===== src/rtl/fifo_rx_apb_if.sv =====
// APB slave bus bundle for fifo_rx_apb.
//   psel/penable/pwrite/paddr/pwdata : requester -> completer
//   prdata/pready/pslverr            : completer -> requester
interface fifo_rx_apb_if;
    logic        psel;
    logic        penable;
    logic        pwrite;
    logic [3:0]  paddr;
    logic [31:0] pwdata;
    logic [31:0] prdata;
    logic        pready;
    logic        pslverr;

    modport master (
        output psel, penable, pwrite, paddr, pwdata,
        input  prdata, pready, pslverr
    );

    modport slave (
        input  psel, penable, pwrite, paddr, pwdata,
        output prdata, pready, pslverr
    );
endinterface


===== src/rtl/fifo_rx_apb.sv =====
// Serial receive deserializer feeding a DEPTH x WIDTH FIFO, drained over APB.
//   clk, reset_n          : clock, synchronous active-low reset
//   bit_valid, data_in    : serial bit strobe and bit from the CDR
//   frame_sync            : realigns the word boundary (drops the partial word)
//   apb                   : APB slave (DATA 0x0, STATUS 0x4, CTRL 0x8, CLR 0xC)
//   irq                   : registered level interrupt (threshold or overflow)
module fifo_rx_apb #(
    parameter int unsigned WIDTH     = 8,
    parameter int unsigned DEPTH     = 64,
    parameter bit          LSB_FIRST = 1'b1
) (
    input  logic            clk,
    input  logic            reset_n,
    input  logic            bit_valid,
    input  logic            data_in,
    input  logic            frame_sync,
    fifo_rx_apb_if.slave    apb,
    output logic            irq
);

    localparam int unsigned AW = $clog2(DEPTH);
    localparam int unsigned PW = AW + 1;
    localparam int unsigned CW = (WIDTH > 1) ? $clog2(WIDTH) : 1;

    logic [WIDTH-1:0] mem [DEPTH];

    logic [CW-1:0]    bit_cnt;
    logic [WIDTH-1:0] shift_q;
    logic [PW-1:0]    wr_ptr;
    logic [PW-1:0]    rd_ptr;
    logic             ovf;
    logic             irq_en;
    logic [PW-1:0]    thresh;

    logic [CW-1:0]    bit_pos;
    logic [CW-1:0]    bit_idx;
    logic [WIDTH-1:0] word_next;
    logic             word_done;

    logic [PW-1:0]    level;
    logic             empty;
    logic             full;

    logic             acc;
    logic             addr_ok;
    logic [1:0]       reg_sel;
    logic             pop;
    logic             flush;
    logic             ctrl_wr;
    logic             clr_ovf;
    logic             push_ok;
    logic             ovf_set;

    logic [31:0]      status_word;
    logic [31:0]      ctrl_word;
    logic             unused_pwdata;

    // Only a handful of write-data bits are architected.
    assign unused_pwdata = ^apb.pwdata;

    // Insert the incoming bit; frame_sync makes it bit 0 of a fresh word.
    always_comb begin : deser_c
        bit_pos   = frame_sync ? '0 : bit_cnt;
        bit_idx   = LSB_FIRST ? bit_pos : CW'(WIDTH - 1) - bit_pos;
        word_next = frame_sync ? '0 : shift_q;
        word_next[bit_idx] = data_in;
        word_done = bit_valid && (bit_pos == CW'(WIDTH - 1));
    end

    // FIFO occupancy from wrap-bit pointers.
    assign level = wr_ptr - rd_ptr;
    assign empty = (level == '0);
    assign full  = (level == PW'(DEPTH));

    // APB decode; reset masks the access so outputs read 0 while in reset.
    always_comb begin : decode_c
        acc     = reset_n && apb.psel && apb.penable;
        addr_ok = (apb.paddr[1:0] == 2'b00);
        reg_sel = apb.paddr[3:2];
        pop     = acc && !apb.pwrite && addr_ok && (reg_sel == 2'd0) && !empty;
        ctrl_wr = acc && apb.pwrite && addr_ok && (reg_sel == 2'd2);
        flush   = ctrl_wr && apb.pwdata[30];
        clr_ovf = acc && apb.pwrite && addr_ok && (reg_sel == 2'd3) && apb.pwdata[0];
        // A same-cycle pop frees the slot, so a push into a full FIFO still lands.
        push_ok = word_done && !flush && (!full || pop);
        ovf_set = word_done && !flush && full && !pop;
    end

    assign status_word = {ovf, full, empty, 29'(level)};
    assign ctrl_word   = {irq_en, 1'b0, 30'(thresh)};
    assign apb.pready  = 1'b1;

    // Combinational read data and error response during the access phase.
    always_comb begin : rdata_c
        apb.prdata  = '0;
        apb.pslverr = 1'b0;
        if (acc) begin
            if (!addr_ok) begin
                apb.pslverr = 1'b1;
            end else begin
                case (reg_sel)
                    2'd0: begin
                        if (apb.pwrite || empty) apb.pslverr = 1'b1;
                        else apb.prdata = 32'(mem[rd_ptr[AW-1:0]]);
                    end
                    2'd1: begin
                        if (apb.pwrite) apb.pslverr = 1'b1;
                        else apb.prdata = status_word;
                    end
                    2'd2: begin
                        if (!apb.pwrite) apb.prdata = ctrl_word;
                    end
                    default: begin
                        if (!apb.pwrite) apb.pslverr = 1'b1;
                    end
                endcase
            end
        end
    end

    // Deserializer, pointers, control/status and interrupt registers.
    always_ff @(posedge clk) begin : state_q
        if (!reset_n) begin
            bit_cnt <= '0;
            shift_q <= '0;
            wr_ptr  <= '0;
            rd_ptr  <= '0;
            ovf     <= 1'b0;
            irq_en  <= 1'b0;
            thresh  <= '0;
            irq     <= 1'b0;
        end else begin
            if (flush) begin
                bit_cnt <= '0;
                shift_q <= '0;
                wr_ptr  <= '0;
                rd_ptr  <= '0;
            end else begin
                if (bit_valid) begin
                    if (word_done) begin
                        bit_cnt <= '0;
                        shift_q <= '0;
                    end else begin
                        bit_cnt <= bit_pos + CW'(1);
                        shift_q <= word_next;
                    end
                end else if (frame_sync) begin
                    bit_cnt <= '0;
                    shift_q <= '0;
                end
                if (push_ok) wr_ptr <= wr_ptr + PW'(1);
                if (pop)     rd_ptr <= rd_ptr + PW'(1);
            end
            if (ctrl_wr) begin
                irq_en <= apb.pwdata[31];
                thresh <= apb.pwdata[AW:0];
            end
            // A fresh overflow wins over a simultaneous clear.
            if (ovf_set)      ovf <= 1'b1;
            else if (clr_ovf) ovf <= 1'b0;
            irq <= irq_en && (((level >= thresh) && (thresh != '0)) || ovf);
        end
    end

    // Storage array, not reset.
    always_ff @(posedge clk) begin : mem_q
        if (push_ok) mem[wr_ptr[AW-1:0]] <= word_next;
    end

endmodule


===== src/flat_wrapper.sv =====
// flat-port wrapper written by rule: the top's interface ports become plain ports
module fifo_rx_apb_flat 
#(
    parameter int unsigned WIDTH     = 8,
    parameter int unsigned DEPTH     = 64,
    parameter bit          LSB_FIRST = 1'b1
)
  (clk, reset_n, bit_valid, data_in, frame_sync, irq, apb_psel, apb_penable, apb_pwrite, apb_paddr, apb_pwdata, apb_prdata, apb_pready, apb_pslverr);
  fifo_rx_apb_if apb_i ();
  input  logic clk;
  input  logic reset_n;
  input  logic bit_valid;
  input  logic data_in;
  input  logic frame_sync;
  output logic irq;
  input wire logic [$bits(apb_i.psel)-1:0] apb_psel;
  input wire logic [$bits(apb_i.penable)-1:0] apb_penable;
  input wire logic [$bits(apb_i.pwrite)-1:0] apb_pwrite;
  input wire logic [$bits(apb_i.paddr)-1:0] apb_paddr;
  input wire logic [$bits(apb_i.pwdata)-1:0] apb_pwdata;
  output wire logic [$bits(apb_i.prdata)-1:0] apb_prdata;
  output wire logic [$bits(apb_i.pready)-1:0] apb_pready;
  output wire logic [$bits(apb_i.pslverr)-1:0] apb_pslverr;
  assign apb_i.psel = apb_psel;
  assign apb_i.penable = apb_penable;
  assign apb_i.pwrite = apb_pwrite;
  assign apb_i.paddr = apb_paddr;
  assign apb_i.pwdata = apb_pwdata;
  assign apb_prdata = apb_i.prdata;
  assign apb_pready = apb_i.pready;
  assign apb_pslverr = apb_i.pslverr;
  fifo_rx_apb #(.WIDTH(WIDTH), .DEPTH(DEPTH), .LSB_FIRST(LSB_FIRST)) u_core (.clk(clk), .reset_n(reset_n), .bit_valid(bit_valid), .data_in(data_in), .frame_sync(frame_sync), .apb(apb_i), .irq(irq));
endmodule

===== config.mk =====
export PLATFORM = ihp-sg13g2
export DESIGN_NAME = fifo_rx_apb_flat
export DESIGN_NICKNAME = d
export VERILOG_FILES = /design/src/rtl/fifo_rx_apb_if.sv /design/src/rtl/fifo_rx_apb.sv /design/src/flat_wrapper.sv
export SDC_FILE = /design/constraint.sdc
export NUM_CORES = 1
export LEC_CHECK = 0
export ABC_AREA = 1
export BUFFER_PORTS_ARGS = -buffer_cell sg13g2_buf_4
export CAP_MARGIN = 20
export CORE_UTILIZATION = 55
export DETAILED_ROUTE_END_ITERATION = 10
export PLACE_DENSITY = 0.73
export SLEW_MARGIN = 20
export SYNTH_ARGS = -nofsm -noshare
export SYNTH_HDL_FRONTEND = slang
export SYNTH_SLANG_ARGS = --single-unit

===== constraint.sdc =====
create_clock -name clk -period 2.13 [get_ports clk]
set_input_delay 0.426 -clock clk [delete_from_list [all_inputs] [get_ports clk]]
set_output_delay 0.426 -clock clk [all_outputs]
set_load 0.05 [all_outputs]

### After elaboration in Yosys (flattened, before gate mapping)

Memories as Yosys holds them, arrays and structs flattened. A register that Yosys moved wholly into a read port is not among the register bits.
Index checks and enable logic that the tools add are counted.
W data, S select, Z words.

| word-level totals | value |
|---|---|
| bits in latches | 0 |
| bits in writable memories | 512 |
| logic and storage cells | 83 |
| memories kept | 1 |
| register bits after elaboration | 35 |
| input bits | 44 |
| memory bits (read-only) | 0 |
| output and inout port bits | 35 |

Memory list:

| memory | depth | bits a word | read ports | clocked after memory_dff | write ports | line | RTL |
|---|---|---|---|---|---|---|---|
| u_core.mem | 64 | 8 | 1 | 1 | 1 | fifo_rx_apb.sv:25 | `logic [WIDTH-1:0] mem [DEPTH];` |

| operators by class | value |
|---|---|
| multiply operators | 0 |
| $lt $le $gt $ge | 3 |
| shift operators | 0 |
| reductions and logical operators | 34 |
| divide/modulo/power cells | 0 |
| equality and inequality tests | 5 |
| bitwise gates (word level) | 1 |
| multiplexer cells | 27 |
| add/subtract/negate cells | 4 |

Operators by type and width:

| operator | count |
|---|---|
| $mux W32 | 4 |
| $pmux W32 S3 | 1 |
| $mux W8 | 4 |
| $logic_and A1 B1 Y1 | 20 |
| $add A7 B1 Y7 const B | 2 |
| $mux W6 | 2 |
| $mux W1 | 10 |
| $mux W3 | 3 |
| $bwmux W8 | 1 |
| $eq A7 B7 Y1 const B | 1 |
| $ge A7 B7 Y1 | 1 |
| $logic_not A7 Y1 | 1 |
| $reduce_bool A7 Y1 | 1 |
| $sub A7 B7 Y7 | 1 |
| $logic_not A1 Y1 | 5 |
| $eq A2 B2 Y1 const B | 2 |
| $logic_not A2 Y1 | 2 |
| $lt A3 B4 Y1 const B | 1 |
| $add A3 B1 Y3 const B | 1 |
| $demux W1 S3 | 1 |
| $eq A3 B3 Y1 const B | 1 |
| $ge A3 B1 Y1 const B | 1 |
| $logic_or A1 B1 Y1 | 3 |
| $pmux W1 S3 | 1 |
| other kinds (4) | 4 |

### Depth between registers and ports, before layout

Gate-level depths: netlist (run 1).

| logic depth | value |
|---|---|
| depth in word-level cells | 11 |
| depth in mapped cells | 22 |
| depth with buffers taken out | 18 |

### Least setup slack after synthesis (run 1)

No wires, ideal clock.

| timing path | value |
|---|---|
| kind | reg-to-output |
| start point | reg u_core.wr_ptr[0] |
| end point | out apb_prdata[5] |
| stages on the path, launching flop included | 17 |
| path slack | 0.115 ns |
| required time | 1.704 ns |
| arrival | 1.589 ns |
| buffers on the path | 2 |
| path through | dfrbpq_1 > buf_16 > inv_8 > nand2_2 > a21oi_2 > nand2_2 > nand2_2 > xor2_1 > nand3_1 > nor2_2 > nand2_1 > nand2b_1 > nand2_1 > buf_4 > inv_4 > nand2_1 > nand3_1 |

| between the ends | value |
|---|---|
| cells in the longest elaborated chain, start to end | 7 |
| elaborated cells on any way between the ends | 8 |
| those cells by class | add/sub: 1; mux: 5; reduce/logical: 2 |

RTL lines:

| element | line | RTL |
|---|---|---|
| start: declaration | fifo_rx_apb.sv:29 | `logic [PW-1:0] wr_ptr;` |
| start signal: assignment | fifo_rx_apb.sv:151 | `if (push_ok) wr_ptr <= wr_ptr + PW'(1);` |
| $sub A7 B7 Y7 (*) | fifo_rx_apb.sv:71 | `assign level = wr_ptr - rd_ptr;` |
| $logic_not A7 Y1 | fifo_rx_apb.sv:72 | `assign empty = (level == '0);` |
| $logic_or A1 B1 Y1 | fifo_rx_apb.sv:103 | `if (apb.pwrite \|\| empty) apb.pslverr = 1'b1;` |
| $mux W8 | fifo_rx_apb.sv:103 |  |
| $pmux W32 S3 (*) | fifo_rx_apb.sv:101 | `case (reg_sel)` |
| $mux W32 (*) | fifo_rx_apb.sv:98 | `if (!addr_ok) begin` |
| $mux W32 (*) | fifo_rx_apb.sv:97 | `if (acc) begin` |
| end: declaration | flat_wrapper.sv:21 | `output wire logic [$bits(apb_i.prdata)-1:0] apb_prdata;` |

Mark *: on every way between the ends. The rest lies on a longest branch, timed or not.

==> results.toml, run 1 <==
[status]
status = "finished, violations left"
violations = "fanout limit, setup timing"

[setup_path]
worstSetupEndpointType = "output pin"
crit_chain = "buf_16 -> buf_16 -> buf_16 -> mux2_1 -> a22oi_1 -> nand2_1 -> nand3_1 -> nand3_1 -> nand3_1 -> o21ai_1 -> nand2_1 -> nand3_1 -> buf_8"
cp_slowest_cell = "nand3_1"
crit_top_cell = "nand3_1"
critPathKind = "flop to output pin"
worst_ep_arrival_time_ps = 2200
path_delay_family = "simple AND/OR/NAND/NOR gates"
cp-start-kind = "flop"
critPathBufInv = 4
path_max_fanout = 8
cp_data_required_time_ps = 1700
cpPeakStageDelay_ps = 240

[global_route]
grt_usage = 0.131
grt_pass1_vias = 25800
grt_max_degree = 17
grt_pass1_wl_um = 185000
antenna_found_initial = 0
globalRouteOverflowTotal = 0

[logic_synthesis]
yosys-top-cells-area = "dfrbpq_1, nand2_1, o21ai_1, nand4_1, a21oi_1"
yosysMostFrequentCell = "nand2_1"
synthCells = 3522
synth_seq_cells = 553
syn_avg_cell_area_sq_um = 15.4
seq_area_frac_synth = 0.500
synth_ff_type = "dfrbpq_1"
ys_warn_count = 1
synth.distinct_cells = 35
yosys.area.top_type_share = 0.500
yosys.area.top_type = "dfrbpq_1"
synth_common_cells = "nand2_1, dfrbpq_1, o21ai_1"
syn-cell-area_sq_um = 54200

[timing]
drv_slew = 0
finalHoldViolCount = 0
fin_crit_sh = 1.23
fmax_ghz = 0.381
tightest_slew_ps = 753
finalSetupViolCount = 96
fin_crit_ps = 2630
worst_slack_ps = -497
whs_ps = 251
relSlewSlack = 0.700
finClkSkew_ps = 13.7
fin_tns_setup_ps = -5690
drv_fanout = 1
rsz0062_at_grt = "true"

[placement]
portBuffers = 33
place_congestion = 0.525
place_worst_setup_slack_ps = -238
hpwl_um = 93900

[floorplanning]
fp.dieW_um = 349
rows = 82
core_area_sq_um = 97200
die_area_sq_um = 122000
ios = 79
dieHeight_um = 349
tap_cells = 0
initial_core_util = 0.558

[clock_network]
cts.sinks = 553
cts.reportedPaths.clkPinSlew_ps = 20
clockBufferDepth = 3
numCtsBuffers = 87
htreeDepth = 4
root_buffer = "buf_16"
tritoncts = "built"
worstSkewPairLatency_ps = 340

[drt]
drc = 0
wl_um = 130000
route.antenna.remaining_nets = 0
via_per_inst = 6.11
drtIter0Drc = 2129
vias = 28000
first_pass_iters = 4
wire_per_inst_um = 28.4

[pwr]
vdd_drop_max_v = 0.00906
p_comb_frac = 0.012
power.internal_mw = 20.8
power_leakage_nw = 2250
p_total_mw = 24.3
p_switching_mw = 3.53
clock_power_share = 0.410
swShare = 0.145
pwr_density_cell_nw_per_um2 = 348
power.share.sequential = 0.578

[layout]
diodes = 0
area_growth_pct = 28.9
final_core_util = 0.719
drive_gt1_frac = 0.201
finalNetCount = 4617

[flow_run]
max_cap_viol_count = 0

[min_path]
hp-class = "input port to flop"
per-layer routing:
metal | vias to the layer above | GRT usage | wire, um | part of all wire
Metal5 | - | 0 | 247 | 0.0019
Metal3 | 1289 | 0.216 | 57000 | 0.44
Metal2 | 12900 | 0.312 | 63500 | 0.49
Metal4 | 32 | 0.00543 | 9580 | 0.074
Metal1 | 13700 | - | - | -
path summary, 6_finish.rpt:
| kind | start | to | slack, ps | cells past startpoint |
|---|---|---|---|---|
| hold reg to reg | u_core.mem[37][5] | u_core.mem[37][5] | 280 | 2 |
| setup / recovery | flop | apb_prdata[6] | -500 | 13 |
| setup reg to reg | u_core.wr_ptr[0] | u_core.mem[23][3] | -110 | 21 |
| hold / removal | reset_n | u_core.thresh[0] | 250 | 3 |
placed cells by master (no fill, tap or decap), types with 135 or more instances in the layout:
| master | count |
|---|---|
| nand2_1 | 590 |
| tiehi | 554 |
| dfrbpq_1 | 548 |
| o21ai_1 | 467 |
| buf_1 | 360 |
| nand2_2 | 332 |
| a21oi_1 | 205 |
| nand3_1 | 194 |
| nand4_1 | 193 |
| inv_1 | 188 |
| buf_8 | 168 |
| buf_16 | 135 |
what timing repair did:
action                     4_1_cts  5_1_grt
pin swaps                       49       47
resized for setup               91      601
setup endpoints to repair       28      398
setup buffers                   20      114
hold buffers                     0        0
metrics by stage:
step / area, sq um / instances
global placement: 60300 / 4368
global route: 69800 / 4583
detailed placement: 60300 / 4369
floorplan: 58300 / 4095
CTS: 65500 / 4483
finish: 69800 / 4583
state kept, by name (all words and copies together) (netlist names), named ones only:
signal and flops:
u_core.rd_ptr 7, u_core.wr_ptr 7, u_core.irq_en 1, u_core.ovf 1, u_core.thresh 7, u_core.mem 512
u_core.irq 1, u_core.shift_q 8, u_core.bit_cnt 3
worst reg2reg max path, delay by kind of cell (launching register included):
family	cells	stage delay, ps
compound gates	2	150
xor+xnor	1	140
buf+inv	9	870
flops	1	200
simple gates	9	770
cell families after synthesis:
logic type,after synthesis,synth area share
compound gates,766,0.133
xor+xnor,14,0.00375
buf+inv,590,0.112
flops,553,0.500
mux,33,0.0111
other cells,2,0.000268
simple gates,1564,0.240
power by group through the flow:
stage,Clock [mW],Combinational (mW),Sequential [mW]
3_5_place_dp,0,0.267,14.2
6_report,9.96,0.298,14.1
3_3_place_gp,0,0.266,14.2
5_1_grt,10.3,0.332,14.0
2_1_floorplan,0,0.196,14.2
4_1_cts,9.97,0.268,14.1
cell type report:
cell class	count	area (sq um)
inverters	195	1130
repair buffers	784	10700
multi-input cells	2377	22300
clock buffers	98	4450
flip-flops and latches	553	27100
clock inverters	1	5.44
fillers	4243	27300
tie cells	575	4170
Power figures use the tool's default switching activity.
==> run 2: changes to the inputs <==
- BUFFER_PORTS_ARGS: -buffer_cell sg13g2_buf_4 -> -buffer_cell sg13g2_buf_1
==> run 2 against run 1 <==
Against the previous run:
- the flow still finishes with violations (fanout limit, setup timing)
- global-route usage is 0.24 points higher
- critical path type unchanged
- flip-flop and latch count is the same
- critical endpoint unchanged
- first-iteration DRC count is 0.56% lower
- sequential share of layout area grew 1.3 points
==> results.toml, run 2 (synthesis results as in run 1) <==
[layout]
final_core_util = 0.696
diodes = 0
largest_reg_flops = 512
layout.cells.non_filler = 4578
final_common_cell = "nand2_1"
nFillCells = 4541
area_growth_pct = 24.8
drive_gt1_frac = 0.146
register_area_sq_um = 27100
multi_input_area_sq_um = 21400
finalNetCount = 4612
final_cell_mix = "nand2_1, tiehi, dfrbpq_1"

[placement]
hpwl_um = 96700
place_worst_setup_slack_ps = -226
place_inst = 4407
portBuffers = 33
place_congestion = 0.522

[timing]
fin_crit_ps = 2570
drv_fanout = 1
tightest_slew_ps = 589
finClkSkew_ps = 8.15
finalHoldViolCount = 0
finalSetupViolCount = 25
worst_slack_ps = -444
fmax_ghz = 0.388
rsz0062_at_grt = "true"
relSlewSlack = 0.765
fin_tns_setup_ps = -3180
drv_slew = 0
fin_crit_sh = 1.21

[pwr]
power_leakage_nw = 2310
vdd_drop_max_v = 0.00921
p_total_mw = 24.3
pwr_density_cell_nw_per_um2 = 360

[clock_network]
cts.reportedPaths.clkPinSlew_ps = 30
tritoncts = "built"
root_buffer = "buf_16"
numCtsBuffers = 87
worstSkewPairLatency_ps = 340
clockBufferDepth = 3
holdBufCountCts = 0
htreeDepth = 4
cts.sinks = 553

[setup_path]
cpPeakStageDelay_ps = 280
cp_slowest_cell = "o21ai_1"
cp-start-kind = "flop"
crit_cells = 14
critPathKind = "flop to output pin"
worst_ep_arrival_time_ps = 2150
cp_data_required_time_ps = 1700
r2r_cells = 24
crit_chain = "buf_8 -> buf_16 -> buf_16 -> buf_16 -> mux2_1 -> a22oi_1 -> nand2_1 -> nand3_1 -> nand3_1 -> o21ai_1 -> o21ai_1 -> nand2_1 -> nand3_1 -> buf_8"
worstSetupEndpointType = "output pin"
path_delay_family = "simple AND/OR/NAND/NOR gates"
regToRegStartpoint = "u_core.wr_ptr[2]"
critPathBufInv = 5
path_max_fanout = 8

[floorplanning]
tap_cells = 0
die_area_sq_um = 122000
initial_core_util = 0.558
ios = 79
dieHeight_um = 349
core_area_sq_um = 97200
rows = 82
fp.dieW_um = 349

[drt]
vias = 27400
wire_per_inst_um = 27.9
route.antenna.remaining_nets = 0
wl_um = 128000
via_per_inst = 5.99
drtIter0Drc = 2117
drc = 0
first_pass_iters = 5

[global_route]
globalRouteOverflowTotal = 0
grt_max_degree = 17
grt_pass1_vias = 26000
grt_usage = 0.134
grt_pass1_wl_um = 188000
antenna_found_initial = 0

[min_path]
hp-class = "flop to flop"
hold_depth = 2
hp-start = "u_core.mem[21][3]"

[status]
status = "finished, violations left"
violations = "fanout limit, setup timing"

[flow_run]
max_cap_viol_count = 0
[run 2: cell type report]
type	instances	area share
Multi-Input combinational cell	2377	0.317
Timing Repair Buffer	779	0.138
Sequential cell	553	0.401
Inverter	195	0.0168
Tie cell	575	0.0617
Clock inverter	1	0.0000805
Clock buffer	98	0.0658
[run 2: metal layers]
| metal | share of wire | global-route usage | up-vias | wire length (um) |
|---|---|---|---|---|
| Metal1 | - | - | 13700 | - |
| Metal2 | 0.49 | 0.321 | 12500 | 62400 |
| Metal5 | 0.0042 | 0.00143 | - | 538 |
| Metal4 | 0.067 | 0.00726 | 33 | 8580 |
| Metal3 | 0.44 | 0.215 | 1161 | 56100 |
[run 2: repair_timing]
| action | 4_1_cts | 5_1_grt |
|---|---|---|
| setup endpoints to repair | 11 | 534 |
| pin swaps | 39 | 88 |
| setup buffers | 46 | 49 |
| gates resized for setup | 169 | 160 |
[run 2: worst paths after layout]
check / to / slack, ps
worst max-delay path: apb_prdata[6] / -440
worst min-delay path: u_core.mem[21][3] / 280
worst max register to register: u_core.mem[4][2] / -40
worst min register to register: u_core.mem[21][3] / 280
[run 2: tightest hold or removal path: stages, from the launching register on]
cell	delay (ps)
dfrbpq_1	170
nand2_1	40
nand2_1	40
[run 2: where the power goes]
part	switching, mW	internal [mW]
sequential	0.00140	14.1
combinational	0.244	0.0324
clock	3.30	6.68
[run 2: metrics by stage]
stage | area (sq um) | hold WS, ps
3_3_place_gp | 60700 | 274
4_1_cts | 66300 | 233
3_5_place_dp | 60700 | 276
5_1_grt | 67600 | 236
6_report | 67600 | 282
2_1_floorplan | 58300 | 259
==> run 3: changes to the inputs <==
- RECOVER_POWER: default -> 50
==> run 3 against run 2 <==
Against the previous run:
- the flow still finishes with violations (fanout limit, setup timing)
- combinational power is essentially flat
- largest cell class unchanged
- critical path depth is the same
- sequential power is essentially flat
- via count is essentially flat
- critical endpoint unchanged
- sequential share of layout area is essentially flat
- worst hold slack is essentially flat
==> results.toml, run 3 (synthesis results as in run 1) <==
[status]
status = "finished, violations left"
violations = "fanout limit, setup timing"

[pwr]
power_leakage_nw = 2310
pwr_density_cell_nw_per_um2 = 360
vdd_drop_max_v = 0.00923

[clock_network]
cts.sinks = 553
holdBufCountCts = 0
numCtsBuffers = 87
root_buffer = "buf_16"
clockBufferDepth = 3
worstSkewPairLatency_ps = 340
tritoncts = "built"
cts.reportedPaths.clkPinSlew_ps = 30
htreeDepth = 4

[floorplanning]
die_area_sq_um = 122000
initial_core_util = 0.558
rows = 82
tap_cells = 0
fp.dieW_um = 349
ios = 79
dieHeight_um = 349
core_area_sq_um = 97200

[drt]
wire_per_inst_um = 27.9
vias = 27400
via_per_inst = 5.99
drtIter0Drc = 2092
drc = 0
first_pass_iters = 5
route.antenna.remaining_nets = 0
wl_um = 128000

[timing]
fin_crit_sh = 1.21
finalSetupViolCount = 302
fmax_ghz = 0.387
finClkSkew_ps = 6.20
whs_ps = 282
tightest_slew_ps = 621
rsz0062_at_grt = "true"
drv_fanout = 1
worst_slack_ps = -455
fin_crit_ps = 2590
finalHoldViolCount = 0
drv_slew = 0
relSlewSlack = 0.752

[setup_path]
cpPeakStageDelay_ps = 280
critPathKind = "flop to output pin"
path_max_fanout = 8
worst_ep_arrival_time_ps = 2160
crit_chain = "buf_8 -> buf_16 -> buf_16 -> buf_16 -> mux2_1 -> a22oi_1 -> nand2_1 -> nand3_1 -> nand3_1 -> o21ai_1 -> o21ai_1 -> nand2_1 -> nand3_1 -> buf_8"
cp_slowest_cell = "o21ai_1"
worstSetupEndpointType = "output pin"
cp_data_required_time_ps = 1700
cp-start-kind = "flop"

[layout]
drive_gt1_frac = 0.145
final_core_util = 0.695
final_cell_mix = "nand2_1, tiehi, dfrbpq_1"
finalNetCount = 4612
largest_reg_flops = 512
area_growth_pct = 24.7
diodes = 0
multi_input_area_sq_um = 21400
stdcell_area_sq_um = 67600
register_area_sq_um = 27100
final_common_cell = "nand2_1"
nFillCells = 4546

[placement]
placed_area_sq_um = 60700
place_congestion = 0.522
portBuffers = 33
place_worst_setup_slack_ps = -226
hpwl_um = 96700

[global_route]
globalRouteOverflowTotal = 0
grt_pass1_vias = 26000
antenna_found_initial = 0
grt_pass1_wl_um = 188000
grt_usage = 0.134
grt_max_degree = 17

[min_path]
hp-class = "flop to flop"

[flow_run]
max_cap_viol_count = 0
run 3: through the flow:
step                      TNS (ps)  instances  total power [mW]
after CTS                   -49960       4550              24.3
final                       -16850       4578              24.3
after global routing        -67100       4578              24.7
after floorplan                  0       4095              14.4
after global placement        -723       4407              14.4
after detailed placement      -861       4407              14.4
run 3: final timing paths:
| kind | from | endpoint | slack, ps | cells past startpoint |
|---|---|---|---|---|
| max | flop | apb_prdata[6] | -460 | 14 |
| min | u_core.mem[21][3] | u_core.mem[21][3] | 280 | 2 |
| max reg2reg | u_core.wr_ptr[2] | u_core.mem[4][2] | -120 | 24 |
| min reg2reg | u_core.mem[21][3] | u_core.mem[21][3] | 280 | 2 |
run 3: repair_timing:
action | 4_1_cts | 5_1_grt
setup endpoints to repair | 11 | 534
setup buffers | 46 | 49
pin swaps | 39 | 88
gates resized for setup | 169 | 160
run 3: area by class of cell:
class	instances	area share
Clock inverter	1	0.0000806
Tie cell	575	0.0618
Clock buffer	98	0.0658
Timing Repair Buffer	779	0.138
Sequential cell	553	0.401
Multi-Input combinational cell	2377	0.317
Inverter	195	0.0168
run 3: per-layer routing:
| metal | up-vias | global-route usage | routed length (um) |
|---|---|---|---|
| Metal3 | 1144 | 0.215 | 56300 |
| Metal1 | 13700 | - | - |
| Metal4 | 26 | 0.00726 | 8580 |
| Metal2 | 12600 | 0.321 | 62400 |
| Metal5 | - | 0.00143 | 461 |
run 3: where the power goes:
| part | internal (mW) | switching [mW] |
|---|---|---|
| sequential | 14.1 | 0.00141 |
| clock | 6.68 | 3.31 |
| combinational | 0.0324 | 0.244 |
run 3: worst max-delay path: cells and delay by family (launching register included):
kind	cells	cell delay [ps]
AO/OA/AOI/OAI	3	460
flip-flops	1	200
multiplexers	1	150
AND/OR/NAND/NOR	5	560
buffers and inverters	5	440
